[config.mk]
export PLATFORM = asap7
export DESIGN_NAME = rx_header_dec
export DESIGN_NICKNAME = d
export VERILOG_FILES = /design/src/rtl/rx_header_dec.sv
export SDC_FILE = /design/constraint.sdc
export NUM_CORES = 1
export LEC_CHECK = 0
export BUFFER_PORTS_ARGS = -buffer_cell BUFx2_ASAP7_75t_R
export CELL_PAD_IN_SITES_DETAIL_PLACEMENT = 1
export CELL_PAD_IN_SITES_GLOBAL_PLACEMENT = 1
export CORE_AREA = 1 1 9.2 12.6
export CORNER = BC
export DETAILED_ROUTE_END_ITERATION = 10
export DIE_AREA = 0 0 10.2 13.6
export PLACE_DENSITY = 0.79
export SLEW_MARGIN = 10
export SYNTH_ARGS = -nofsm -noshare
export SYNTH_HDL_FRONTEND = slang
export SYNTH_SLANG_ARGS = --single-unit
export TNS_END_PERCENT = 5
[constraint.sdc]
# times in ps, capacitances in fF
create_clock -name clk_6M -period 250 [get_ports clk_6M]
set_input_delay 50 -clock clk_6M [delete_from_list [all_inputs] [get_ports clk_6M]]
set_output_delay 50 -clock clk_6M [all_outputs]
set_load 0.5 [all_outputs]
[src/rtl/rx_header_dec.sv]
// rx_header_dec: packet-header decoder behind the sync-word correlator.
// It skips the trailer bits after the trigger, majority-votes the FEC-1/3
// header triplets, de-whitens them, checks the HEC against the UAP, and
// publishes the decoded fields together with completion strobes.
`timescale 1ns/1ps
module rx_header_dec #(
    parameter int TRAILER_BITS   = 4,
    parameter int HDR_CODED_BITS = 54
) (
    input  logic       clk_6M,
    input  logic       rstz,
    input  logic       p_1us,
    input  logic       corre_trgp,
    input  logic       rxbit,
    input  logic       rx_abort,
    input  logic       whiten_en,
    input  logic [5:0] whiten_init,
    input  logic [7:0] uap,
    output logic [2:0] hdr_lt_addr,
    output logic [3:0] hdr_type,
    output logic       hdr_flow,
    output logic       hdr_arqn,
    output logic       hdr_seqn,
    output logic       hdr_hec_ok,
    output logic [4:0] fec_corr_cnt,
    output logic       hdr_busy,
    output logic       hdr_valid_p,
    output logic       payload_st_p,
    output logic       hdr_err_p
);

    typedef enum logic [1:0] {
        ST_IDLE    = 2'd0,
        ST_TRAILER = 2'd1,
        ST_HDR     = 2'd2,
        ST_DONE    = 2'd3
    } state_t;

    localparam logic [5:0] TRAIL_LAST_C = 6'(TRAILER_BITS - 1);
    localparam logic [5:0] HDR_LAST_C   = 6'(HDR_CODED_BITS - 1);
    localparam logic [4:0] HEC_FIRST_C  = 5'd10;
    localparam logic [7:0] HEC_POLY_C   = 8'hA7;

    // Two-of-three majority vote of one coded triplet.
    function automatic logic maj3(input logic [2:0] b);
        return (b[0] & b[1]) | (b[0] & b[2]) | (b[1] & b[2]);
    endfunction

    // One step of the x^7+x^4+1 whitening LFSR.
    function automatic logic [6:0] whiten_step(input logic [6:0] w);
        return {w[5], w[4], w[3] ^ w[6], w[2], w[1], w[0], w[6]};
    endfunction

    // One step of the HEC generator LFSR for info bit d.
    function automatic logic [7:0] hec_step(input logic [7:0] h, input logic d);
        logic fb;
        fb = d ^ h[7];
        return {h[6:0], 1'b0} ^ (fb ? HEC_POLY_C : 8'h00);
    endfunction

    state_t      state_r;
    state_t      state_nxt_s;
    state_t      fsm_nxt_s;
    logic [5:0]  bit_cnt_r;
    logic [1:0]  ph_r;
    logic [1:0]  trip_r;
    logic [4:0]  idx_r;
    logic [6:0]  w_r;
    logic [7:0]  hec_r;
    logic        hec_ok_r;
    logic [9:0]  info_r;
    logic        hdr_hec_ok_r;
    logic [4:0]  fec_corr_cnt_r;
    logic        busy_r;
    logic        valid_r;
    logic        payload_r;
    logic        err_r;

    logic        start_s;
    logic [2:0]  trip_s;
    logic        trip_end_s;
    logic        maj_s;
    logic        disagree_s;
    logic        dec_s;
    logic        is_hec_bit_s;
    logic        hec_ok_nxt_s;
    logic        load_pre_s;
    logic        last_pre_s;
    logic        load_s;
    logic        last_s;

    // Next-state logic plus the triplet vote / de-whiten / HEC-compare datapath.
    always_comb begin
        start_s      = corre_trgp & p_1us;
        trip_s       = {trip_r, rxbit};
        trip_end_s   = (state_r == ST_HDR) & p_1us & (ph_r == 2'd2);
        maj_s        = maj3(trip_s);
        disagree_s   = ~((trip_s == 3'b000) | (trip_s == 3'b111));
        dec_s        = maj_s ^ (whiten_en & w_r[6]);
        is_hec_bit_s = (idx_r >= HEC_FIRST_C);
        hec_ok_nxt_s = hec_ok_r;
        load_pre_s   = 1'b0;
        last_pre_s   = 1'b0;
        fsm_nxt_s    = state_r;
        if (trip_end_s && is_hec_bit_s) begin
            hec_ok_nxt_s = hec_ok_r & (dec_s == hec_r[7]);
        end else begin
            hec_ok_nxt_s = hec_ok_r;
        end
        case (state_r)
            ST_IDLE: begin
                if (start_s) begin
                    fsm_nxt_s  = ST_TRAILER;
                    load_pre_s = 1'b1;
                end else begin
                    fsm_nxt_s = ST_IDLE;
                end
            end
            ST_TRAILER: begin
                if (start_s) begin
                    fsm_nxt_s  = ST_TRAILER;
                    load_pre_s = 1'b1;
                end else if (p_1us && (bit_cnt_r == TRAIL_LAST_C)) begin
                    fsm_nxt_s = ST_HDR;
                end else begin
                    fsm_nxt_s = ST_TRAILER;
                end
            end
            ST_HDR: begin
                if (start_s) begin
                    fsm_nxt_s  = ST_TRAILER;
                    load_pre_s = 1'b1;
                end else if (p_1us && (bit_cnt_r == HDR_LAST_C)) begin
                    fsm_nxt_s  = ST_DONE;
                    last_pre_s = 1'b1;
                end else begin
                    fsm_nxt_s = ST_HDR;
                end
            end
            ST_DONE: begin
                fsm_nxt_s = ST_IDLE;
            end
            default: begin
                fsm_nxt_s = ST_IDLE;
            end
        endcase
        state_nxt_s = rx_abort ? ST_IDLE : fsm_nxt_s;
        load_s      = load_pre_s & ~rx_abort;
        last_s      = last_pre_s & ~rx_abort;
    end

    // State register.
    always_ff @(posedge clk_6M) begin
        if (!rstz) begin
            state_r <= ST_IDLE;
        end else begin
            state_r <= state_nxt_s;
        end
    end

    // Counters, seeds, decoded fields and registered completion strobes.
    always_ff @(posedge clk_6M) begin
        if (!rstz) begin
            bit_cnt_r      <= 6'd0;
            ph_r           <= 2'd0;
            trip_r         <= 2'd0;
            idx_r          <= 5'd0;
            w_r            <= 7'd0;
            hec_r          <= 8'd0;
            hec_ok_r       <= 1'b0;
            info_r         <= 10'd0;
            hdr_hec_ok_r   <= 1'b0;
            fec_corr_cnt_r <= 5'd0;
            busy_r         <= 1'b0;
            valid_r        <= 1'b0;
            payload_r      <= 1'b0;
            err_r          <= 1'b0;
        end else begin
            valid_r   <= 1'b0;
            payload_r <= 1'b0;
            err_r     <= 1'b0;
            busy_r    <= (state_nxt_s != ST_IDLE);
            if (load_s) begin
                bit_cnt_r      <= 6'd0;
                ph_r           <= 2'd0;
                trip_r         <= 2'd0;
                idx_r          <= 5'd0;
                w_r            <= {1'b1, whiten_init};
                hec_r          <= uap;
                hec_ok_r       <= 1'b1;
                info_r         <= 10'd0;
                fec_corr_cnt_r <= 5'd0;
            end else if (!rx_abort && (state_r == ST_TRAILER) && p_1us) begin
                bit_cnt_r <= (bit_cnt_r == TRAIL_LAST_C) ? 6'd0 : bit_cnt_r + 6'd1;
            end else if (!rx_abort && (state_r == ST_HDR) && p_1us) begin
                bit_cnt_r <= bit_cnt_r + 6'd1;
                trip_r    <= trip_s[1:0];
                if (ph_r == 2'd2) begin
                    ph_r     <= 2'd0;
                    idx_r    <= idx_r + 5'd1;
                    w_r      <= whiten_step(w_r);
                    hec_ok_r <= hec_ok_nxt_s;
                    if (disagree_s) begin
                        fec_corr_cnt_r <= fec_corr_cnt_r + 5'd1;
                    end
                    if (!is_hec_bit_s) begin
                        info_r[idx_r[3:0]] <= dec_s;
                        hec_r              <= hec_step(hec_r, dec_s);
                    end else begin
                        hec_r <= {hec_r[6:0], 1'b0};
                    end
                end else begin
                    ph_r <= ph_r + 2'd1;
                end
                if (last_s) begin
                    valid_r      <= 1'b1;
                    payload_r    <= hec_ok_nxt_s;
                    err_r        <= ~hec_ok_nxt_s;
                    hdr_hec_ok_r <= hec_ok_nxt_s;
                end
            end
        end
    end

    assign hdr_lt_addr  = info_r[2:0];
    assign hdr_type     = info_r[6:3];
    assign hdr_flow     = info_r[7];
    assign hdr_arqn     = info_r[8];
    assign hdr_seqn     = info_r[9];
    assign hdr_hec_ok   = hdr_hec_ok_r;
    assign fec_corr_cnt = fec_corr_cnt_r;
    assign hdr_busy     = busy_r;
    assign hdr_valid_p  = valid_r;
    assign payload_st_p = payload_r;
    assign hdr_err_p    = err_r;

endmodule

# Word level (Yosys, flattened, before mapping)
# Index checks and enable logic that the tools add are counted.
# classes
add_sub_neg	4
eq_ne	9
reduce_logical	25
bitwise	26
n_mux	35
order_cmp	3
# ops
op	n
2-to-1 mux 8 bit	6
2-to-1 mux 7 bit	4
2-to-1 mux 6 bit	3
2-to-1 mux 1 bit	14
AND reduction 4 bit	3
adder 5 x 1 -> 5 bit, second input constant	2
AND 1 bit	10
bitwise mux 10 bit	1
2-to-1 mux 2 bit	5
NOT 1 bit	9
logical AND 1 bit	8
case mux 2 bit (4 select lines)	1
nonzero test 2 bit	4
bitwise XOR 8 bit	1
adder 6 x 1 -> 6 bit, second input constant	1
== test 2 bit, second input constant	3
== test 6 x 2 -> 1 bit, second input constant	1
== test 6 bit, second input constant	1
AND reduction 3 bit	2
greater-or-equal comparator 5 x 4 -> 1 bit, second input constant	1
less-than comparator 4 x 5 -> 1 bit, second input constant	1
OR reduction 5 bit	1
demux 1 bit (select 4 bit)	1
greater-or-equal comparator 4 x 1 -> 1 bit, second input constant	1
14 further kinds	18
# totals
ff_bits	53
elab_cells	117
inputBits	21
output_inout_bits	20

# Depth between registers and ports, before layout
# Gate-level depths: netlist (run 1).
# depth
depth_word	12
ltp_mapped	7
mapped_depth_nobuf	6

# Worst setup path after synthesis (run 1)
# No wires, ideal clock.
# synth_timing
path_type	input port to flip-flop
start	input port rx_abort
end	register info_r[4]
setup_ps	10.1
stages	6
path_slack_ps	33.3
path_buffers	1
arrival_ps	206.6
t_required_ps	239.9
cell_sequence	BUFx3 -> OR4x1 -> OR2x2 -> OR4x2 -> OR2x2 -> OA211x2
# synth_between
elab_chain_len	5
word_cells_on_any_way	10
classes_between	bitwise (3); reduce/logical (7)
# synth_lines
item	line_no	text
start: declaration	15	input logic rx_abort,
zero test 1 bit	193, 195	
logical AND 1 bit (2 in series)	193	end else if (!rx_abort && (state_r == ST_TRAILER) && p_1us) begin
NOT 1 bit (no line)	n/a	
AND reduction 4 bit (no line)	n/a	
end signal: indexed assignment	207	info_r[idx_r[3:0]] <= dec_s;
end: declaration	71	logic [9:0] info_r;
# Several ways; a longest one is shown, not always the timed one.
# A chain may end at the register's enable or synchronous reset.

# Worst setup path in the final report (run 1)
# layout_timing
start	register state_r[1]
end	register hec_r[2]
# layout_between
elab_chain_len	6
word_cells_on_any_way	15
classes_between	eq/ne (3); mux (2); bitwise (1); reduce/logical (9)
# layout_lines
item	line_no	text
start: declaration	61	state_t state_r;
start signal: assignment	157	state_r <= state_nxt_s;
== test 2 bit, or another cell as far along	110, 195	
OR reduction 3 bit (no line)	n/a	
2-to-1 mux 1 bit	n/a	
AND 1 bit	148	load_s = load_pre_s & ~rx_abort;
!= test 2 bit (no line) or nonzero test 2 bit (tied branches)	n/a	
AND reduction 3 bit (no line)	n/a	
end signal: assignment	189	hec_r <= uap;
end signal: assignment	208	hec_r <= hec_step(hec_r, dec_s);
end signal: assignment	210	hec_r <= {hec_r[6:0], 1'b0};
end: declaration	69	logic [7:0] hec_r;
# Several ways; a longest one is shown, not always the timed one.

==> impl_metrics.toml, run 1 <==
[power]
irDropWorstVdd_mv = 3.55
finalPower_w = 0.000573
powerDensity_nw_per_um2 = 12300
power_leakage_nw = 30.4

[synth]
yosysTopAreaCell = "DFFHQNx1"
synthTopCellsByArea = "DFFHQNx1 (38%), OA211x2 (6.4%), INVx1 (5.6%)"
netlist_area_um2 = 40.4
yosysWarningCount = 1
synth_cell_type_count = 29
synth-seq-area-share_pct = 38.3
syn_inst = 331
synth_top_cell_area_share_pct = 38.3
synth_nets = 352
ys_seq_elements = 53
synth_area_per_cell_um2 = 0.122

[status]
status = "completed"

[floorplan]
die_w_um = 10.2
die_h_um = 13.6
row_count = 42
core_area_um2 = 92.5
io_pins = 41
start_util_pct = 43.6
dieArea_um2 = 139

[routing]
drtIter0Drc = 63
wirelength_um = 756
num_vias = 2886
drc = 0
vias_per_cell = 6.29
wl_per_cell_um = 1.65
drt-pass1-iter-count = 4
postRouteAntennaNets = 0

[setup_path]
cp-end-kind = "flip-flop"
cp-start-kind = "flip-flop"
crit_path_max_incr_delay_ps = 57
path_delay_family = "simple AND/OR/NAND/NOR gates"
critical_path.slowest_cell = "DFFHQNx1"
crit_chain = "OR4x1, OR2x2, BUFx3, OR3x1, NOR2x1, OA31x2"
crit_arrival_ps = 255
crit_path_max_fanout = 14
required_ps = 288
path_buf_inv = 1
worst-setup-path-type = "flip-flop to flip-flop"

[place]
pre_cts_slack_ps = 14.8
hpwl_um = 585
dp_cells = 451
gp_congestion = 0.553
io_buffers = 40

[clock_network]
clk_latency_ps = 45
cts_root_buffer = "BUFx4"
cts_resized = 0
clkTransAtPathRegs_ps = 22
clk_path_buf_depth = 2
postCtsSetupBuffers = 0
cts_tree = "built"
cts_sinks = 53
holdBufCountCts = 0
htree_num_levels = 2
numCtsBuffers = 5

[sta]
clock_skew_ps = 2.99
rsz0062_at_grt = "no"
fin_hold_ws_ps = 23.7
period_needed_ps = 217
timing.final.hold_violations = 0
fin_ws_ps = 33.1
max_freq_mhz = 4610
fin_setup_tns_ps = 0
fin_crit_sh_pct = 86.8
maxSlewHeadroom_pct = 76.9
slew_viol_final = 0
tightest_slew_ps = 73.9
setup_viol = 0

[global_routing]
grt_use_total_pct = 7.08
grt_max_degree = 31
grt_pass1_vias = 2934
grt_pass1_wl_mm = 1.26
grt_overflow = 0

[final_layout]
diodes = 0
final_cells = 459
nets = 395
drive_above_1_share_pct = 36.8
area_growth_pct = 15.4

[worst_hold_path]
hp-class = "input pin to flip-flop"

[run]
cap_violations = 0
[power breakdown]
| part | switching, W | internal [W] | total (W) |
|---|---|---|---|
| registers | 0.00000346 | 0.000323 | 0.000326 |
| logic | 0.0000240 | 0.0000248 | 0.0000488 |
| clock network | 0.000103 | 0.0000945 | 0.000198 |
| total | 0.000131 | 0.000442 | 0.000573 |
[cell families after synthesis]
logic type      share of synthesized area [%]
buf+inv                                  8.60
simple gates                             26.9
compound gates                           21.5
fa+ha+maj                               0.650
xor+xnor                                 4.05
flops                                    38.3
[sequential cells by signal, indices dropped and copies added, names as in the netlist, 2 cells and up]
name          cells
info_r           10
fec_corr_cnt      5
hec_r             8
w_r               7
idx_r             5
ph_r              2
trip_r            2
state_r           2
bit_cnt_r         6
[synth_stat cells]
cell / number
BUFx2: 12
OR4x1: 8
NAND2x1: 23
OR3x1: 19
NOR3x1: 1
XOR2x2: 4
OR5x1: 3
AND5x1: 2
BUFx3: 3
OA21x2: 18
AND2x2: 19
NOR2x1: 8
OA211x2: 22
OR4x2: 1
AO21x1: 23
INVx2: 1
AOI21x1: 1
AND3x1: 24
XNOR2x1: 2
DFFHQNx1: 53
OAI21x1: 11
MAJx2: 2
AND4x1: 6
INVx1: 52
AOI211x1: 1
AO211x2: 2
OR2x2: 5
XNOR2x2: 4
OA31x2: 1
[layer usage]
metal	global-route usage, %	vias up	wire length, um
M7	0	-	0
M6	0	0	0
M5	2.16	0	22
M4	2.33	28	45
M3	16.0	92	405
M2	13.6	1564	283
M1	-	1202	-
[per-stage QoR]
step / instance area (um2) / utilization [%]
after global placement: 45.6 / 49.3
after CTS: 46.6 / 50.4
after floorplan: 40.4 / -
final: 46.6 / 50.4
after global routing: 46.6 / 50.4
after detailed placement: 45.6 / 49.3
[placed cells by master, fill, tap and decap left out]
cell / count
BUFx4f: 2
AND5x1: 2
BUFx4: 5
AND2x2: 19
AOI21x1: 1
AO211x2: 2
OAI21x1: 11
BUFx6f: 1
AND3x1: 24
NOR2x1: 8
AO21x1: 23
OA211x2: 22
BUFx12: 1
MAJx2: 2
XNOR2x1: 2
DFFHQNx1: 53
XNOR2x2: 4
AND4x1: 6
OR3x1: 19
OR4x2: 1
NAND2x1: 23
OR4x1: 8
OA21x2: 18
OR2x2: 5
INVx2: 1
BUFx2: 40
AOI211x1: 1
OA31x2: 1
XOR2x2: 4
NOR3x1: 1
INVx1: 52
BUFx3: 10
OR5x1: 3
[path summary, 6_finish.rpt]
path | startpoint | endpoint | cells past startpoint | slack (ps)
hold / removal | uap[0] | hec_r[0] | 2 | 24
setup / recovery | state_r[1] | hec_r[2] | 6 | 33
setup reg to reg | state_r[1] | hec_r[2] | 6 | 33
hold reg to reg | info_r[9] | info_r[9] | 2 | 46
[area by class of cell]
cell class	instances	area, um2
clock buffers	8	0.977
well taps	84	2.45
multi-input cells	210	21.4
flip-flops and latches	53	15.5
inverters	53	2.33
repair buffers	51	3.94
fillers	664	45.9
[worst reg2reg max path, stage by stage, from the launching register on]
cell	delay (ps)
DFFHQNx1	57
OR4x1	39
OR2x2	30
BUFx3	28
OR3x1	28
NOR2x1	9
OA31x2	21
(Power assumes the default switching activity.)
==> inputs of run 2 (changes only) <==
--- a/config.mk
+++ b/config.mk
@@ -12,6 +12,7 @@
 export CORNER = BC
 export DETAILED_ROUTE_END_ITERATION = 10
 export DIE_AREA = 0 0 10.2 13.6
+export GPL_TIMING_DRIVEN = 0
 export PLACE_DENSITY = 0.79
 export SLEW_MARGIN = 10
 export SYNTH_ARGS = -nofsm -noshare
==> run 2 against run 1 <==
Critical path depth is the same. Wire length up 7.8%. Final area is 0.25% higher. Flip-flop and latch count stayed put. Fmax is 4.9% lower. Die area unchanged. Sequential power about the same.
==> impl_metrics.toml, run 2 (synthesized netlist as in run 1, its figures left out) <==
[status]
status = "completed"

[global_routing]
grt_pass1_wl_mm = 1.33
grt_pass1_vias = 2978
grt_overflow = 0
grt_max_degree = 16
grt_use_total_pct = 7.55

[clock_network]
htree_num_levels = 2
clk_latency_ps = 46
cts_sinks = 53
postCtsSetupBuffers = 0
clkTransAtPathRegs_ps = 23
cts_root_buffer = "BUFx4"
numCtsBuffers = 5
cts_resized = 0
clk_path_buf_depth = 2
holdBufCountCts = 0
cts_tree = "built"

[final_layout]
final_area_um2 = 46.7
largest_register = "info_r"
diodes = 0
largest_registers = "info_r x10, hec_r x8, w_r x7"
final_cell_mix = "DFFHQNx1 (53), INVx1 (52), BUFx2 (52)"
drive_above_1_share_pct = 37.3
nets = 398
largest_reg_flops = 10
final_common_cell = "DFFHQNx1"
area_growth_pct = 15.7
n_fill_cell = 656
final_cells = 462

[floorplan]
core_area_um2 = 92.5
dieArea_um2 = 139
die_h_um = 13.6
io_pins = 41
row_count = 42
die_w_um = 10.2
start_util_pct = 43.6

[worst_hold_path]
hp-class = "input pin to flip-flop"

[sta]
setup_viol = 0
tightest_slew_ps = 56.3
rsz0062_at_grt = "no"
slew_viol_final = 0
clock_skew_ps = 3.96
maxSlewHeadroom_pct = 82.4
max_freq_mhz = 4380
period_needed_ps = 228
fin_crit_sh_pct = 91.2
timing.final.hold_violations = 0
fin_setup_tns_ps = 0

[routing]
wirelength_um = 815
postRouteAntennaNets = 0
wl_m4_um = 49
num_vias = 2983
drtIter0Drc = 55
drc = 0
vias_per_cell = 6.46
wl_m3_um = 439
wl_per_cell_um = 1.76
wl_m2_um = 295
drt-pass1-iter-count = 2

[setup_path]
crit_arrival_ps = 272
path_common_cell = "OR2x2"
worst-setup-path-type = "flip-flop to flip-flop"
cp-start-kind = "flip-flop"
crit_path_max_fanout = 7
cp-end-kind = "flip-flop"
crit_chain = "INVx2, OR4x1, OR2x2, OR4x2, OR2x2, OA211x2"
crit_path_max_incr_delay_ps = 60
required_ps = 294
critical_path.slowest_cell = "DFFHQNx1"

[place]
io_buffers = 39
dp_cells = 454
placed_cell_area_um2 = 45.7
hpwl_um = 632
gp_congestion = 0.544

[run]
cap_violations = 0

[power]
irDropWorstVdd_mv = 4.59
powerDensity_nw_per_um2 = 12600
power_leakage_nw = 30.2
==> run 2: worst paths after layout <==
path                                 start         end  slack (ps)  depth (start not counted)
worst min register to register   info_r[9]   info_r[9]          46                          2
worst max-delay path            state_r[0]   info_r[4]          22                          6
worst max register to register  state_r[0]   info_r[4]          22                          6
worst min-delay path                  rstz  state_r[1]          20                          2
==> run 2: critical path, delay by kind of cell (launching register included) <==
kind            cells  cell delay (ps)
simple gates        4              128
flops               1               60
compound gates      1               22
buf+inv             1               13
==> run 2: power by group <==
part           internal [W]  switching, W  total [W]  leakage, nW
combinational     0.0000252     0.0000247  0.0000499         20.6
sequential         0.000323    0.00000361   0.000327         8.73
clock              0.000107      0.000103   0.000210        0.881
==> run 2: metal layers <==
metal / global-route usage (%) / part of all wire, %
M5: 2.55 / 3.8
M4: 2.30 / 6.0
M3: 17.0 / 54
M2: 14.6 / 36
M6: 0 / 0
M7: 0 / 0
==> run 2: metrics by stage <==
step	worst slack [ps]	hold slack, ps	power, W	util [%]
finish	21.9	19.5	0.000587	50.5
detailed placement	8.75	45.3	0.000390	49.4
CTS	22.6	18.9	0.000590	50.5
global placement	10.0	45.1	0.000389	49.4
global route	15.8	17.7	0.000601	50.5
floorplan	33.3	43.7	0.000376	-
==> run 2: final cells by class <==
| class | count | area (um2) | area share [%] |
|---|---|---|---|
| buffer | 15 | 1.14 | 2.44 |
| clock buffer | 8 | 1.05 | 2.25 |
| inverter | 53 | 2.33 | 5.00 |
| multi-input combinational | 210 | 21.4 | 45.9 |
| sequential | 53 | 15.5 | 33.1 |
| tap | 84 | 2.45 | 5.25 |
| timing repair buffer | 39 | 2.84 | 6.09 |
